File: config.mk
export PLATFORM = asap7
export DESIGN_NAME = morse_letter_assembler
export DESIGN_NICKNAME = d
export VERILOG_FILES = /design/src/rtl/morse_pkg.sv /design/src/rtl/morse_run_counter.sv /design/src/rtl/morse_letter_assembler.sv
export SDC_FILE = /design/constraint.sdc
export NUM_CORES = 1
export LEC_CHECK = 0
export BUFFER_PORTS_ARGS = -buffer_cell BUFx2_ASAP7_75t_R
export CELL_PAD_IN_SITES_DETAIL_PLACEMENT = 0
export CELL_PAD_IN_SITES_GLOBAL_PLACEMENT = 1
export CORE_AREA = 1 1 8.7 8.9
export CORNER = TC
export CTS_BUF_LIST = BUFx16f_ASAP7_75t_R
export DETAILED_ROUTE_END_ITERATION = 8
export DIE_AREA = 0 0 9.7 9.9
export PLACE_DENSITY = 0.86
export SLEW_MARGIN = 0
export SYNTH_ARGS = -nofsm -noshare
export SYNTH_HDL_FRONTEND = slang
export SYNTH_SLANG_ARGS = --single-unit
File: constraint.sdc
# times in ps, capacitances in fF
create_clock -name CLK -period 460 [get_ports CLK]
set_clock_uncertainty 5 [all_clocks]
set_input_delay 23 -clock CLK [delete_from_list [all_inputs] [get_ports CLK]]
set_output_delay 23 -clock CLK [all_outputs]
set_load 2 [all_outputs]
File: src/rtl/morse_pkg.sv
// Shared Morse definitions: FSM states, element encodings and letter sizing.
// Reused by the character-lookup stage downstream.
package morse_pkg;

    typedef enum logic [1:0] {
        IDLE    = 2'd0,
        MARK    = 2'd1,
        SPACE   = 2'd2,
        DISCARD = 2'd3
    } state_e;

    localparam logic EL_DOT  = 1'b0;
    localparam logic EL_DASH = 1'b1;

    localparam int MAX_ELEMS = 5;
    localparam int SYM_LEN_W = 3;

endpackage

File: src/rtl/morse_run_counter.sv
// Saturating run-length counter with clear-to-0, clear-to-1 and increment,
// plus a registered-count threshold compare (cnt >= THRESH).
module morse_run_counter #(
    parameter int CNT_W  = 8,
    parameter int THRESH = 1
) (
    input  logic             CLK,
    input  logic             RESET,
    input  logic             clr_zero_i,
    input  logic             clr_one_i,
    input  logic             inc_i,
    output logic [CNT_W-1:0] cnt_o,
    output logic             hit_o
);

    localparam logic [CNT_W-1:0] CNT_MAX = '1;
    localparam logic [CNT_W-1:0] THR     = CNT_W'(THRESH);

    logic [CNT_W-1:0] cnt_q;
    logic [CNT_W-1:0] cnt_d;

    always_comb begin
        cnt_d = cnt_q;
        if (clr_zero_i) begin
            cnt_d = '0;
        end else if (clr_one_i) begin
            cnt_d = CNT_W'(1);
        end else if (inc_i && (cnt_q != CNT_MAX)) begin
            cnt_d = cnt_q + 1'b1;
        end
    end

    always_ff @(posedge CLK or posedge RESET) begin
        if (RESET) begin
            cnt_q <= '0;
        end else begin
            cnt_q <= cnt_d;
        end
    end

    assign cnt_o = cnt_q;
    assign hit_o = (cnt_q >= THR);

endmodule

File: src/rtl/morse_letter_assembler.sv
// Classifies keyed marks as dot/dash, detects inter-letter gaps and packs up
// to MAX_ELEMS elements into a letter offered through a one-entry valid/ready buffer.
module morse_letter_assembler
    import morse_pkg::*;
#(
    parameter int DASH_LEN = 3,
    parameter int GAP_LEN  = 3,
    parameter int CNT_W    = 8
) (
    input  logic                 CLK,
    input  logic                 RESET,
    input  logic                 I,
    input  logic                 dot,
    input  logic                 sym_ready,
    output logic                 sym_valid,
    output logic [SYM_LEN_W-1:0] sym_len,
    output logic [MAX_ELEMS-1:0] sym_bits,
    output logic                 err,
    output logic                 overrun
);

    // Handshake: a letter transfers on any rising edge where sym_valid and
    // sym_ready are both high; sym_len/sym_bits hold steady while sym_valid is
    // high and unaccepted, and sym_ready is don't-care while sym_valid is low.

    state_e               state_q;
    logic [MAX_ELEMS-1:0] elems_q;
    logic [SYM_LEN_W-1:0] elem_cnt_q;
    logic                 sym_valid_q;
    logic [SYM_LEN_W-1:0] sym_len_q;
    logic [MAX_ELEMS-1:0] sym_bits_q;
    logic                 err_q;
    logic                 overrun_q;

    logic [CNT_W-1:0] mark_cnt;
    logic [CNT_W-1:0] gap_cnt_unused;
    logic             mark_long;
    logic             gap_done;
    logic             mark_one, mark_inc;
    logic             gap_zero, gap_one, gap_inc;
    logic             is_dot_el, is_dash_el, can_load;
    logic             el;

    always_comb begin
        mark_one = ((state_q == IDLE) || (state_q == SPACE)) && I;
        mark_inc = (state_q == MARK) && I;
        gap_one  = (state_q == MARK) && !I;
        gap_zero = ((state_q == SPACE) || (state_q == DISCARD)) && I;
        gap_inc  = ((state_q == SPACE) || (state_q == DISCARD)) && !I;
    end

    morse_run_counter #(.CNT_W(CNT_W), .THRESH(DASH_LEN)) u_mark_cnt (
        .CLK        (CLK),
        .RESET      (RESET),
        .clr_zero_i (1'b0),
        .clr_one_i  (mark_one),
        .inc_i      (mark_inc),
        .cnt_o      (mark_cnt),
        .hit_o      (mark_long)
    );

    // The gap hit fires on the cycle whose low sample is the GAP_LEN-th one.
    morse_run_counter #(.CNT_W(CNT_W), .THRESH(GAP_LEN - 1)) u_gap_cnt (
        .CLK        (CLK),
        .RESET      (RESET),
        .clr_zero_i (gap_zero),
        .clr_one_i  (gap_one),
        .inc_i      (gap_inc),
        .cnt_o      (gap_cnt_unused),
        .hit_o      (gap_done)
    );

    assign is_dot_el  = (mark_cnt == CNT_W'(1)) && dot;
    assign is_dash_el = mark_long && !dot;
    assign el         = is_dash_el ? EL_DASH : EL_DOT;
    assign can_load   = !sym_valid_q || sym_ready;

    always_ff @(posedge CLK or posedge RESET) begin
        if (RESET) begin
            state_q     <= IDLE;
            elems_q     <= '0;
            elem_cnt_q  <= '0;
            sym_valid_q <= 1'b0;
            sym_len_q   <= '0;
            sym_bits_q  <= '0;
            err_q       <= 1'b0;
            overrun_q   <= 1'b0;
        end else begin
            err_q     <= 1'b0;
            overrun_q <= 1'b0;
            if (sym_valid_q && sym_ready) begin
                sym_valid_q <= 1'b0;
            end
            case (state_q)
                IDLE: begin
                    if (dot) err_q <= 1'b1;
                    if (I) state_q <= MARK;
                end
                MARK: begin
                    if (!I) begin
                        if (!(is_dot_el || is_dash_el) ||
                            (elem_cnt_q == SYM_LEN_W'(MAX_ELEMS))) begin
                            err_q   <= 1'b1;
                            state_q <= DISCARD;
                        end else begin
                            elems_q    <= elems_q | (MAX_ELEMS'(el) << elem_cnt_q);
                            elem_cnt_q <= elem_cnt_q + 1'b1;
                            state_q    <= SPACE;
                        end
                    end
                end
                SPACE: begin
                    if (dot) begin
                        err_q <= 1'b1;
                        if (!I && gap_done) begin
                            state_q    <= IDLE;
                            elems_q    <= '0;
                            elem_cnt_q <= '0;
                        end else begin
                            state_q <= DISCARD;
                        end
                    end else if (I) begin
                        state_q <= MARK;
                    end else if (gap_done) begin
                        state_q    <= IDLE;
                        elems_q    <= '0;
                        elem_cnt_q <= '0;
                        if (can_load) begin
                            sym_valid_q <= 1'b1;
                            sym_len_q   <= elem_cnt_q;
                            sym_bits_q  <= elems_q;
                        end else begin
                            overrun_q <= 1'b1;
                        end
                    end
                end
                DISCARD: begin
                    if (dot) err_q <= 1'b1;
                    if (!I && gap_done) begin
                        state_q    <= IDLE;
                        elems_q    <= '0;
                        elem_cnt_q <= '0;
                    end
                end
                default: state_q <= IDLE;
            endcase
        end
    end

    assign sym_valid = sym_valid_q;
    assign sym_len   = sym_len_q;
    assign sym_bits  = sym_bits_q;
    assign err       = err_q;
    assign overrun   = overrun_q;

endmodule

# After elaboration in Yosys (flattened, before gate mapping)
# Cells that the tools add are included.
# word_totals
regBits	37
memories	0
latch_bits	0
mem_bits_ro	0
ramBits	0
input_bits	5
output_inout_bits	11
elab_cells	105
# classes
muxes	44
n_eq_ne	14
reduce_logical	28
bitwise_logic	3
multipliers	0
n_shift	1
div_mod_pow	0
n_lt_le_gt_ge	2
n_addsub	3
# op_table
cell	count
$mux 8	5
$mux 5	6
$mux 3	6
$add 8x1->8 const B	2
$ge 8x2->1 const B	2
$mux 1	16
$ne 8x8->1 const B	2
$pmux 5 s3	1
$mux 2	7
$logic_and 1x1->1	11
$reduce_and 5->1	2
$pmux 3 s3	1
$eq 8x1->1 const B	1
$pmux 2 s4	1
$ne 2x2->1 const B	3
$ne 3x3->1 const B	2
$reduce_bool 3->1	2
$logic_or 1x1->1	5
$or 5x5->5	1
$shl 1x3->5	1
$eq 2x2->1 const B	2
$logic_not 1->1	4
$ne 4x4->1 const B	1
$reduce_and 4->1	1
9 further kinds	10

# Depth between registers and ports, before layout
# Gate-level depths: netlist of run 1.
# depth
word_depth	8
mapped_depth	8
mapped_depth_nobuf	6

# Cells and area by module
# From an unflattened synthesis of run 1, not the netlist that was laid out.
# unflattened
hier_cells	232
hier_area_um2	31.070
# modules_own_cells
mod	area_per_inst_um2	seq_area_each_um2	instances	cells_each
morse_letter_assembler	17.029	7.961	1	123
morse_run_counter at u_mark_cnt	7.217	3.033	1	56
morse_run_counter at u_gap_cnt	6.823	3.033	1	53

# Worst setup path before layout of run 1
# Ideal clock, no wire load.
# synth_timing
path_type	reg2reg
startpoint	register u_mark_cnt.cnt_q[7] (netlist: u_mark_cnt.cnt_o[7])
endpoint	register elems_q[0]
n_path_buf	1
path_stages_with_launch	8
setup_time_ps	20.8
setup_slack_ps	143.5
t_arrival_ps	290.7
synth_period_minus_slack_ps	316.5
required_time_ps	434.2
path_cell_list	DFFASRHQNx1 > AND4x1 > AND3x4 > AND5x2 > OR3x1 > BUFx6f > AND5x2 > AO32x2
# synth_via
elab_chain_cells	8
elab_cells_between_ends	15
classes_between	order compare (1); eq/ne (2); shift (1); mux (4); bitwise (1); reduce/logical (6)
# synth_rtl
item	line	rtl
start, declared	morse_run_counter.sv:19	logic [CNT_W-1:0] cnt_q;
start signal, assigned	morse_run_counter.sv:37	cnt_q <= cnt_d;
$ge 8x2->1	morse_run_counter.sv:42	assign hit_o = (cnt_q >= THR);
$logic_and 1x1->1	morse_letter_assembler.sv:74	assign is_dash_el = mark_long && !dot;
$mux 1	morse_letter_assembler.sv:75	assign el = is_dash_el ? EL_DASH : EL_DOT;
$shl 1x3->5	morse_letter_assembler.sv:106	elems_q <= elems_q | (MAX_ELEMS'(el) << elem_cnt_q);
$or 5x5->5	morse_letter_assembler.sv:106	
$mux 5	morse_letter_assembler.sv:101	if (!(is_dot_el || is_dash_el) ||
$mux 5	morse_letter_assembler.sv:100	if (!I) begin
$pmux 5 s3	morse_letter_assembler.sv:94	case (state_q)
end signal, assigned	morse_letter_assembler.sv:106	
end, declared	morse_letter_assembler.sv:27	logic [MAX_ELEMS-1:0] elems_q;
# Several ways; a longest one is shown, not always the timed one. The select of a mux whose other input is x is not followed.
# A chain may end at the register's enable or synchronous reset.

# Worst setup path after layout of run 1
# layout_timing
startpoint	register elem_cnt_q[1]
endpoint	register elems_q[2]
# layout_via
elab_chain_cells	5
elab_cells_between_ends	9
classes_between	eq/ne (2); shift (1); mux (3); bitwise (1); reduce/logical (2)
# layout_rtl
item	line	rtl
start, declared	morse_letter_assembler.sv:28	logic [SYM_LEN_W-1:0] elem_cnt_q;
start signal, assigned	morse_letter_assembler.sv:107	elem_cnt_q <= elem_cnt_q + 1'b1;
$shl 1x3->5	morse_letter_assembler.sv:106	
$or 5x5->5	morse_letter_assembler.sv:106	
$mux 5	morse_letter_assembler.sv:101	
$mux 5	morse_letter_assembler.sv:100	
$pmux 5 s3	morse_letter_assembler.sv:94	
# Several ways; a longest one is shown, not always the timed one. The select of a mux whose other input is x is not followed.

==> impl_metrics.env, run 1 <==
export IMPL_postCtsSetupBuffers=0
export IMPL_period_needed_ps=349
export IMPL_root_buffer="BUFx16f"
export IMPL_dp_cells=307
export IMPL_slowest_delay_ps=78
export IMPL_cp_top_family="simple AND/OR/NAND/NOR gates"
export IMPL_holdWs_ps=10.9
export IMPL_port_buffers=15
export IMPL_start_kind="flop"
export IMPL_ctsLongestPathBuffers=2
export IMPL_power_density_nw_per_um2=12700
export IMPL_tns_ps=0
export IMPL_yosysUniqueCellTypes=35
export IMPL_finalHoldViolCount=0
export IMPL_ios=16
export IMPL_vias=1959
export IMPL_clock_latency_ps=40
export IMPL_cpMaxStageDelayCell="DFFASRHQNx1"
export IMPL_yosysMostFrequentCell="DFFASRHQNx1"
export IMPL_avgSynthCellArea_um2=0.147
export IMPL_ys_seq_area_share_pct=46.4
export IMPL_htreeDepth=2
export IMPL_postCtsHoldBufs=0
export IMPL_required_ps=475
export IMPL_rows=28
export IMPL_nNetsFinal=263
export IMPL_ys_flop_type="DFFASRHQNx1"
export IMPL_die_w_um=9.70
export IMPL_route_detailed_drc=0
export IMPL_cts_resized=0
export IMPL_yosysTopAreaCellShare_pct=46.4
export IMPL_synthTopCellsByArea="DFFASRHQNx1 46%, OA21x2 5.4%, NAND2x1 4.6%, INVx1 4.2%, AND2x2 3.2%"
export IMPL_relSlewSlack_pct=57.2
export IMPL_synthArstFlopShare_pct=100
export IMPL_hp_class="in -> reg"
export IMPL_die_h_um=9.90
export IMPL_finalSetupViolCount=0
export IMPL_grt_setup_unrepaired="no"
export IMPL_nFillCells=331
export IMPL_crit_path_end_kind="flop"
export IMPL_multi_input_area_um2=14.0
export IMPL_firstDrtPassIters=4
export IMPL_initial_core_util_pct=52.2
export IMPL_dieArea_um2=96.0
export IMPL_clock_fmax_mhz=2870
export IMPL_drt_iter0_drc=48
export IMPL_grt_usage_pct=6.31
export IMPL_grt_max_degree=38
export IMPL_cts_buffers=5
export IMPL_gp_congestion=0.500
export IMPL_drt_wl_total_um=467
export IMPL_wire_per_inst_um=1.48
export IMPL_finalCritPeriodShare_pct=75.8
export IMPL_yosys_area_top_type="DFFASRHQNx1"
export IMPL_cts_tree="built"
export IMPL_syn_inst=206
export IMPL_ys_top_cells_by_count="37 x DFFASRHQNx1, 29 x INVx1, 16 x NAND2x1, 16 x OA21x2, 11 x AND2x2"
export IMPL_ff_latch_area_um2=14.0
export IMPL_ys_seq_elements=37
export IMPL_place_detailed_hpwl_um=333
export IMPL_ant_nets=0
export IMPL_grt_first_pass_wirelength_um=802
export IMPL_path_class="reg -> reg"
export IMPL_cts_sinks=37
export IMPL_syn_to_final_growth_pct=18.2
export IMPL_cpMostUsedCell="AND5x2"
export IMPL_fin_cells=315
export IMPL_worst_slew_pin_slew_ps=137
export IMPL_grt_overflow_total=0
export IMPL_crit_fanout=9
export IMPL_drive_above_1_share_pct=29.7
export IMPL_syn_area_um2=30.2
export IMPL_final_max_slew_viol_count=0
export IMPL_worstPathArrival_ps=364
export IMPL_grt_pass1_vias=1792
export IMPL_cap_violations=0
export IMPL_core_area_um2=58.0
export IMPL_status="complete, no violations"
export IMPL_yosys_warnings=1
export IMPL_vdd_drop_max_mv=3.00
export IMPL_path_cells="INVx1 > OA31x2 > AND5x2 > OR3x1 > AND5x2 > AO32x2"
export IMPL_via_per_inst=6.22
export IMPL_clk_pin_slew_worst_paths_ps=10
export IMPL_n_antenna_cell=0
export IMPL_crit_buf_inv=1
export IMPL_p_leak_nw=24.5
power breakdown:
part	switching, mW	leakage (nW)	internal [mW]
clock network	0.0392	2.71	0.0767
logic	0.0941	15.8	0.0918
registers	0.0320	5.94	0.120
total	0.165	24.5	0.288
layout by cell type (no fill, tap or decap), types with 2 or more instances in the layout:
| master | count |
|---|---|
| OA21x2 | 16 |
| OR2x2 | 5 |
| BUFx2 | 15 |
| NOR2x1 | 8 |
| XOR2x2 | 3 |
| AO221x1 | 3 |
| OR5x1 | 3 |
| OR3x1 | 8 |
| OA211x2 | 5 |
| BUFx3 | 3 |
| AO32x2 | 4 |
| AO21x1 | 6 |
| AND5x1 | 2 |
| AOI21x1 | 4 |
| AND4x1 | 5 |
| DFFASRHQNx1 | 37 |
| INVx1 | 30 |
| OAI21x1 | 8 |
| NOR3x1 | 2 |
| AND2x2 | 11 |
| TIEHIx1 | 37 |
| AND5x2 | 2 |
| XNOR2x2 | 2 |
| AND3x1 | 8 |
| BUFx16f | 5 |
| NAND2x1 | 16 |
| INVx2 | 3 |
routing by layer:
layer  wire length (µm)  global-route usage [%]  up-vias
M5                   12                    2.20        0
M4                   22                    1.45       16
M2                  193                    14.5     1105
M6                    0                       0        0
M1                    -                       -      767
M3                  238                    12.7       71
M7                    0                       0        -
cell families after synthesis:
kind of cell    after synthesis  synth area share [%]
buf+inv                      40                  7.33
xor+xnor                      6                  3.23
compound gates               50                  19.1
simple gates                 72                  23.8
flops                        37                  46.4
other cells                   1                 0.145
worst paths after layout:
kind	from	cells past startpoint	endpoint	slack (ps)
setup reg to reg	elem_cnt_q[1]$_DFFE_PP0P_	6	elems_q[2]$_DFFE_PP0P_	111
setup / recovery	elem_cnt_q[1]$_DFFE_PP0P_	6	elems_q[2]$_DFFE_PP0P_	111
min in group asynchronous	RESET	3	overrun$_DFF_PP0_	16
hold reg to reg	elems_q[3]$_DFFE_PP0P_	2	sym_bits[3]$_DFFE_PP0P_	65
hold / removal	sym_ready	3	overrun$_DFF_PP0_	11
max in group asynchronous	RESET	3	u_mark_cnt.cnt_o[0]$_DFFE_PP0P_	403
flip-flops by register name, summed over array words and instances (netlist names):
name,cells
sym_len,3
u_gap_cnt.cnt_o,8
u_mark_cnt.cnt_o,8
err,1
sym_valid,1
overrun,1
elem_cnt_q,3
sym_bits,5
state_q,2
elems_q,5
tightest hold or removal path, delay by kind of cell:
family / cells / cell delay [ps]
and+or+nand+nor: 2 / 31
buffers and inverters: 1 / 13
per-stage QoR:
| stage | power, mW | worst slack [ps] | instance area, µm² | util [%] |
|---|---|---|---|---|
| 6_report | 0.453 | 111 | 35.8 | 61.7 |
| 5_1_grt | 0.469 | 104 | 35.8 | 61.7 |
| 4_1_cts | 0.455 | 114 | 35.8 | 61.7 |
| 3_5_place_dp | 0.338 | 117 | 34.0 | 58.6 |
| 3_3_place_gp | 0.337 | 120 | 34.0 | 58.6 |
| 2_1_floorplan | 0.318 | 143 | 31.8 | - |
layout make-up:
class                      instances  share of cell area, %
inverter                          31                   3.87
multi-input combinational        128                   39.0
sequential                        37                   39.2
tie                               37                   4.53
clock inverter                     3                  0.489
clock buffer                       5                   4.49
tap                               56                   4.57
timing repair buffer              18                   3.79
Power figures use the tool's default switching activity.
==> inputs of run 2 (changes only) <==
CORE_AREA = 1 1 9 9.2   (was 1 1 8.7 8.9)
DIE_AREA = 0 0 10 10.2   (was 0 0 9.7 9.9)
PLACE_DENSITY = 0.8   (was 0.86)
clock period = 345 ps   (was 460 ps; I/O delays follow)
==> run 2 against run 1 <==
Effect of this change:
- final cell count grew 5.1%
- routed wire length rose by 3.6%
- power rose by 39%
- global-route usage is 0.17 points higher
- setup slack got worse by 76 ps
- worst hold slack lost 4.8 ps
- cell area increased by 3.3%
==> impl_metrics.env, run 2 (synthesized netlist as in run 1, its figures left out) <==
export IMPL_tns_ps=0
export IMPL_grt_usage_pct=6.48
export IMPL_ios=16
export IMPL_postCtsHoldBufs=0
export IMPL_drive_above_1_share_pct=33.2
export IMPL_grt_max_degree=38
export IMPL_firstDrtPassIters=4
export IMPL_p_leak_nw=26.4
export IMPL_finalInstanceArea_um2=36.9
export IMPL_path_class="reg -> reg"
export IMPL_layout_common_cells="37 x DFFASRHQNx1, 37 x TIEHIx1, 29 x INVx1"
export IMPL_die_h_um=10.2
export IMPL_vdd_drop_max_mv=4.40
export IMPL_final_setup_worst_slack_ps=35.5
export IMPL_place_area_um2=35.1
export IMPL_finalSetupViolCount=0
export IMPL_power_density_nw_per_um2=17000
export IMPL_vias=1973
export IMPL_initial_core_util_pct=47.0
export IMPL_crit_fanout=6
export IMPL_worstPathArrival_ps=325
export IMPL_hp_class="in -> reg"
export IMPL_grt_first_pass_wirelength_um=837
export IMPL_drt_wl_total_um=484
export IMPL_die_w_um=10
export IMPL_clock_latency_ps=40
export IMPL_fin_cells=331
export IMPL_final_max_slew_viol_count=0
export IMPL_nNetsFinal=275
export IMPL_route_detailed_drc=0
export IMPL_clock_fmax_mhz=3230
export IMPL_ctsLongestPathBuffers=2
export IMPL_r2r_cells=6
export IMPL_period_needed_ps=309
export IMPL_cpMaxStageDelayCell="DFFASRHQNx1"
export IMPL_place_detailed_hpwl_um=359
export IMPL_status="complete, no violations"
export IMPL_rrSetupSlack_ps=36
export IMPL_reg2reg_from="u_mark_cnt.cnt_o[2]$_DFFE_PP0P_"
export IMPL_grt_overflow_total=0
export IMPL_r2r_end="elems_q[1]$_DFFE_PP0P_"
export IMPL_nFillCells=366
export IMPL_postCtsSetupBuffers=0
export IMPL_syn_to_final_growth_pct=22.2
export IMPL_root_buffer="BUFx16f"
export IMPL_cpMostUsedCell="AND5x2"
export IMPL_ant_nets=0
export IMPL_cp_top_family="simple AND/OR/NAND/NOR gates"
export IMPL_cts_resized=0
export IMPL_slowest_delay_ps=61
export IMPL_wire_per_inst_um=1.46
export IMPL_core_area_um2=64.3
export IMPL_dieArea_um2=102
export IMPL_path_cells="AND4x1 > AND3x4 > AND5x2 > OR3x1 > AND5x2 > AO32x2"
export IMPL_ff_latch_area_um2=14.0
export IMPL_finalHoldViolCount=0
export IMPL_cts_sinks=37
export IMPL_rows=30
export IMPL_finalCritPeriodShare_pct=89.7
export IMPL_via_per_inst=5.96
export IMPL_multi_input_area_um2=14.0
export IMPL_htreeDepth=2
export IMPL_cts_buffers=5
export IMPL_n_antenna_cell=0
export IMPL_required_ps=361
export IMPL_clk_pin_slew_worst_paths_ps=10
export IMPL_worst_slew_pin_slew_ps=115
export IMPL_cts_tree="built"
export IMPL_place_ws_ps=38.0
export IMPL_drt_iter0_drc=59
export IMPL_crit_buf_inv=0
export IMPL_gp_congestion=0.510
export IMPL_grt_setup_unrepaired="no"
export IMPL_hold_start="sym_ready"
export IMPL_holdPathEnd="overrun$_DFF_PP0_"
export IMPL_grt_pass1_vias=1885
export IMPL_port_buffers=15
export IMPL_hold_path_depth=3
export IMPL_holdWs_ps=6.14
export IMPL_crit_path_end_kind="flop"
export IMPL_relSlewSlack_pct=64.0
export IMPL_start_kind="flop"
export IMPL_dp_cells=323
export IMPL_cap_violations=0
run 2: worst max-delay path by stage:
stage,start,to,slack [ps],depth (start not counted)
detailed placement,u_mark_cnt.cnt_o[2]$_DFFE_PP0P_,elems_q[0]$_DFFE_PP0P_,38,6
global route,u_mark_cnt.cnt_o[2]$_DFFE_PP0P_,elems_q[0]$_DFFE_PP0P_,31,6
floorplan,u_mark_cnt.cnt_o[7]$_DFFE_PP0P_,elems_q[0]$_DFFE_PP0P_,28,7
CTS,u_mark_cnt.cnt_o[2]$_DFFE_PP0P_,elems_q[1]$_DFFE_PP0P_,36,6
finish,u_mark_cnt.cnt_o[2]$_DFFE_PP0P_,elems_q[1]$_DFFE_PP0P_,36,6
global placement,u_mark_cnt.cnt_o[2]$_DFFE_PP0P_,elems_q[0]$_DFFE_PP0P_,41,6
run 2: where the power goes:
group / switching [mW] / internal (mW)
Sequential: 0.0320 / 0.159
Combinational: 0.140 / 0.140
Clock: 0.0542 / 0.103
run 2: area by class of cell:
cell class                 instances  area share (%)
clock buffer                       5            4.34
clock inverter                     3           0.552
tap                               60            4.74
sequential                        37            38.0
timing repair buffer              30            6.51
multi-input combinational        128            37.8
tie                               37            4.38
inverter                          31            3.75
run 2: metrics by stage:
step           power, mW  utilization [%]
2_1_floorplan      0.424                -
3_3_place_gp       0.472             54.6
3_5_place_dp       0.473             54.6
4_1_cts            0.633             57.5
5_1_grt            0.652             57.5
6_report           0.628             57.5
run 2: per-layer routing:
metal / vias to the layer above / track usage [%] / routed length, µm
M7: - / 0 / 0
M6: 0 / 0 / 0
M5: 0 / 2.36 / 14
M4: 11 / 1.72 / 27
M3: 55 / 13.9 / 256
M2: 1117 / 13.5 / 185
M1: 790 / - / -
run 2: worst min-delay path, cell delays in order:
cell	delay, ps
BUFx2	14
NOR2x1	11
AND2x2	21
==> inputs of run 3 (changes only) <==
ABC_AREA = 1   (was not set)
CORE_AREA = 1 1 10.3 10.5   (was 1 1 9 9.2)
DIE_AREA = 0 0 11.3 11.5   (was 0 0 10 10.2)
PLACE_DENSITY = 0.77   (was 0.8)
clock period = 257 ps   (was 345 ps; I/O delays follow)
==> run 3 against run 2 <==
Effect of this change:
- the flow now finishes with violations (setup timing)
- highest routed layer unchanged
- area after synthesis is 22% higher
- non-clock buffer count grew 53
- critical endpoint is now elem_cnt_q[2]$_DFFE_PP0P_
- sequential power up 40%
- final cell count is 41% higher
- worst hold slack gained 2.3 ps
- critical path depth rose by 3
- maximum frequency grew 20%
- largest power group unchanged
- sequential cell count is the same
==> impl_metrics.env, run 3 <==
export IMPL_gp_congestion=0.530
export IMPL_syn_to_final_growth_pct=32.7
export IMPL_ys_top_cells_by_count="44 x INVx1, 37 x DFFASRHQNx1, 33 x NOR2x1"
export IMPL_grt_first_pass_wirelength_mm=1.11
export IMPL_finalHoldViolCount=0
export IMPL_synthArstFlopShare_pct=100
export IMPL_grt_setup_unrepaired="yes"
export IMPL_clock_latency_ps=40
export IMPL_ys_flop_type="DFFASRHQNx1"
export IMPL_yosysUniqueCellTypes=30
export IMPL_avgSynthCellArea_um2=0.131
export IMPL_holdWs_ps=8.44
export IMPL_via_per_inst=5.56
export IMPL_grt_max_degree=38
export IMPL_crit_path_end_kind="flop"
export IMPL_power_density_nw_per_um2=24600
export IMPL_initial_core_util_pct=43.5
export IMPL_yosys_area_top_type="DFFASRHQNx1"
export IMPL_port_buffers=15
export IMPL_syn_area_um2=36.9
export IMPL_yosysMostFrequentCell="INVx1"
export IMPL_yosysTopAreaCellShare_pct=38.0
export IMPL_drive_above_1_share_pct=34.3
export IMPL_dp_cells=438
export IMPL_final_setup_worst_slack_ps=-1.61
export IMPL_cts_buffers=5
export IMPL_n_antenna_cell=0
export IMPL_required_ps=272
export IMPL_violations="setup timing"
export IMPL_power_mw=1.20
export IMPL_start_kind="flop"
export IMPL_clock_fmax_mhz=3870
export IMPL_vdd_drop_max_mv=6.65
export IMPL_place_detailed_hpwl_um=499
export IMPL_p_leak_nw=40.5
export IMPL_final_max_slew_viol_count=0
export IMPL_reg2reg_from="u_mark_cnt.cnt_o[0]$_DFFE_PP0P_"
export IMPL_grt_usage_pct=6.43
export IMPL_crit_fanout=8
export IMPL_fin_cells=467
export IMPL_worst_slew_pin_slew_ps=115
export IMPL_endpoint="elem_cnt_q[2]$_DFFE_PP0P_"
export IMPL_finalSetupViolCount=5
export IMPL_finalCritPeriodShare_pct=101
export IMPL_ys_seq_area_share_pct=38.0
export IMPL_hp_class="in -> async"
export IMPL_cp_startpoint="u_mark_cnt.cnt_o[0]$_DFFE_PP0P_"
export IMPL_rrSetupSlack_ps=-2
export IMPL_path_class="reg -> reg"
export IMPL_root_buffer="BUFx16f"
export IMPL_place_ws_ps=-4.73
export IMPL_yosys_warnings=1
export IMPL_synthTopCellsByArea="DFFASRHQNx1 38%, OAI21x1 9.5%, NOR2x1 7.8%, AOI21x1 6.6%, NAND2x1 6.4%"
export IMPL_final_common_cell="BUFx3"
export IMPL_cts_sinks=37
export IMPL_r2r_cells=9
export IMPL_cts_tree="built"
export IMPL_relSlewSlack_pct=64.1
export IMPL_drt_iter0_drc=65
export IMPL_drt_wl_total_um=655
export IMPL_ant_nets=0
export IMPL_nNetsFinal=403
export IMPL_ctsLongestPathBuffers=2
export IMPL_vias=2596
export IMPL_die_h_um=11.5
export IMPL_dieArea_um2=130
export IMPL_syn_inst=282
export IMPL_wire_per_inst_um=1.40
export IMPL_nFillCells=467
export IMPL_grt_overflow_total=0
export IMPL_grt_pass1_vias=2537
export IMPL_cap_violations=0
export IMPL_layout_common_cells="63 x BUFx3, 44 x INVx1, 37 x DFFASRHQNx1, 37 x TIEHIx1, 33 x NOR2x1"
export IMPL_die_w_um=11.3
export IMPL_status="finished, violations left"
export IMPL_ys_seq_elements=37
export IMPL_route_detailed_drc=0
export IMPL_worstPathArrival_ps=274
export IMPL_htreeDepth=2
export IMPL_period_needed_ps=259
export IMPL_rows=34
export IMPL_tns_ps=-3.85
export IMPL_clk_pin_slew_worst_paths_ps=10
export IMPL_core_area_um2=84.8
export IMPL_firstDrtPassIters=3
export IMPL_ios=16
export IMPL_r2r_end="elem_cnt_q[2]$_DFFE_PP0P_"
## run 3: changes by cell type after synthesis, sizes merged, moves of 5 or more
| cell | before | now |
|---|---|---|
| NAND2 | 16 | 29 |
| OR3 | 8 | 2 |
| OA21 | 16 | 6 |
| OR2 | 5 | 0 |
| AND4 | 5 | 0 |
| OA211 | 5 | 0 |
| NAND3 | 0 | 5 |
| NOR2 | 8 | 34 |
| AO21 | 6 | 19 |
| AOI21 | 4 | 21 |
| OAI21 | 8 | 30 |
| INV | 31 | 50 |
## run 3: cells by family after synthesis
family                    count (synthesis)  synth area share [%]
xor gates and xnor gates                  6                  2.61
buffers and inverters                    61                  9.32
other                                     1                 0.119
and+or+nand+nor                          99                  26.8
DFF                                      37                  38.0
AOI/OAI and AO/OA                        78                  23.1
## run 3: cell type report
class / count / area, µm² / area share [%]
inverters: 50 / 2.33 / 4.76
tie cells: 37 / 1.62 / 3.30
repair buffers: 83 / 7.26 / 14.8
well taps: 68 / 1.98 / 4.05
flip-flops and latches: 37 / 14.0 / 28.6
clock buffers: 5 / 1.60 / 3.27
multi-input cells: 184 / 20.0 / 40.8
clock inverters: 3 / 0.160 / 0.327
## run 3: routing by layer
metal,GRT usage (%),wire length (µm),vias to the layer above
M3,13.5,355,75
M1,-,-,1079
M5,1.77,12,0
M7,0,0,-
M6,0,0,0
M2,14.6,249,1431
M4,1.48,38,11
## run 3: through the flow
step | utilization [%] | cell area, µm²
4_1_cts | 56.6 | 48.0
5_1_grt | 57.8 | 49.0
3_3_place_gp | 53.2 | 45.1
2_1_floorplan | - | 38.9
6_report | 57.8 | 49.0
3_5_place_dp | 53.2 | 45.1
## run 3: timing repair
item / CTS / global route
endpoints found under the hold margin: 2 / 0
resized for setup: 1 / 4
pin swaps: 6 / 11
hold buffers: 1 / 0
setup buffers: 9 / 9
endpoints found under the setup margin: 12 / 27
cloned: 1 / 1
## run 3: worst max-delay path: stages, from the launching register on
cell         delay [ps]
DFFASRHQNx1          73
NOR2x1               23
NOR2x1               19
INVx1                12
OAI21x1              14
AOI21x1              15
AOI21x1              20
BUFx6f               28
NOR3x2               13
NOR2x1               14
## run 3: power by group
part           leakage [nW]  total [mW]  switching, mW  internal [mW]
Combinational          32.1       0.728          0.402          0.326
Clock                  2.69       0.207         0.0704          0.137
Sequential             5.77       0.267         0.0446          0.223
Total                  40.5        1.20          0.517          0.685
## run 3: worst min-delay path by stage
| stage | end | startpoint | slack, ps | depth (start not counted) |
|---|---|---|---|---|
| 2_1_floorplan | overrun$_DFF_PP0_ | sym_ready | 18 | 2 |
| 3_3_place_gp | overrun$_DFF_PP0_ | sym_ready | 38 | 3 |
| 3_5_place_dp | overrun$_DFF_PP0_ | sym_ready | 39 | 3 |
| 4_1_cts | overrun$_DFF_PP0_ | RESET | 10 | 3 |
| 5_1_grt | overrun$_DFF_PP0_ | sym_ready | 11 | 4 |
| 6_report | sym_bits[3]$_DFFE_PP0P_ | RESET | 8 | 3 |
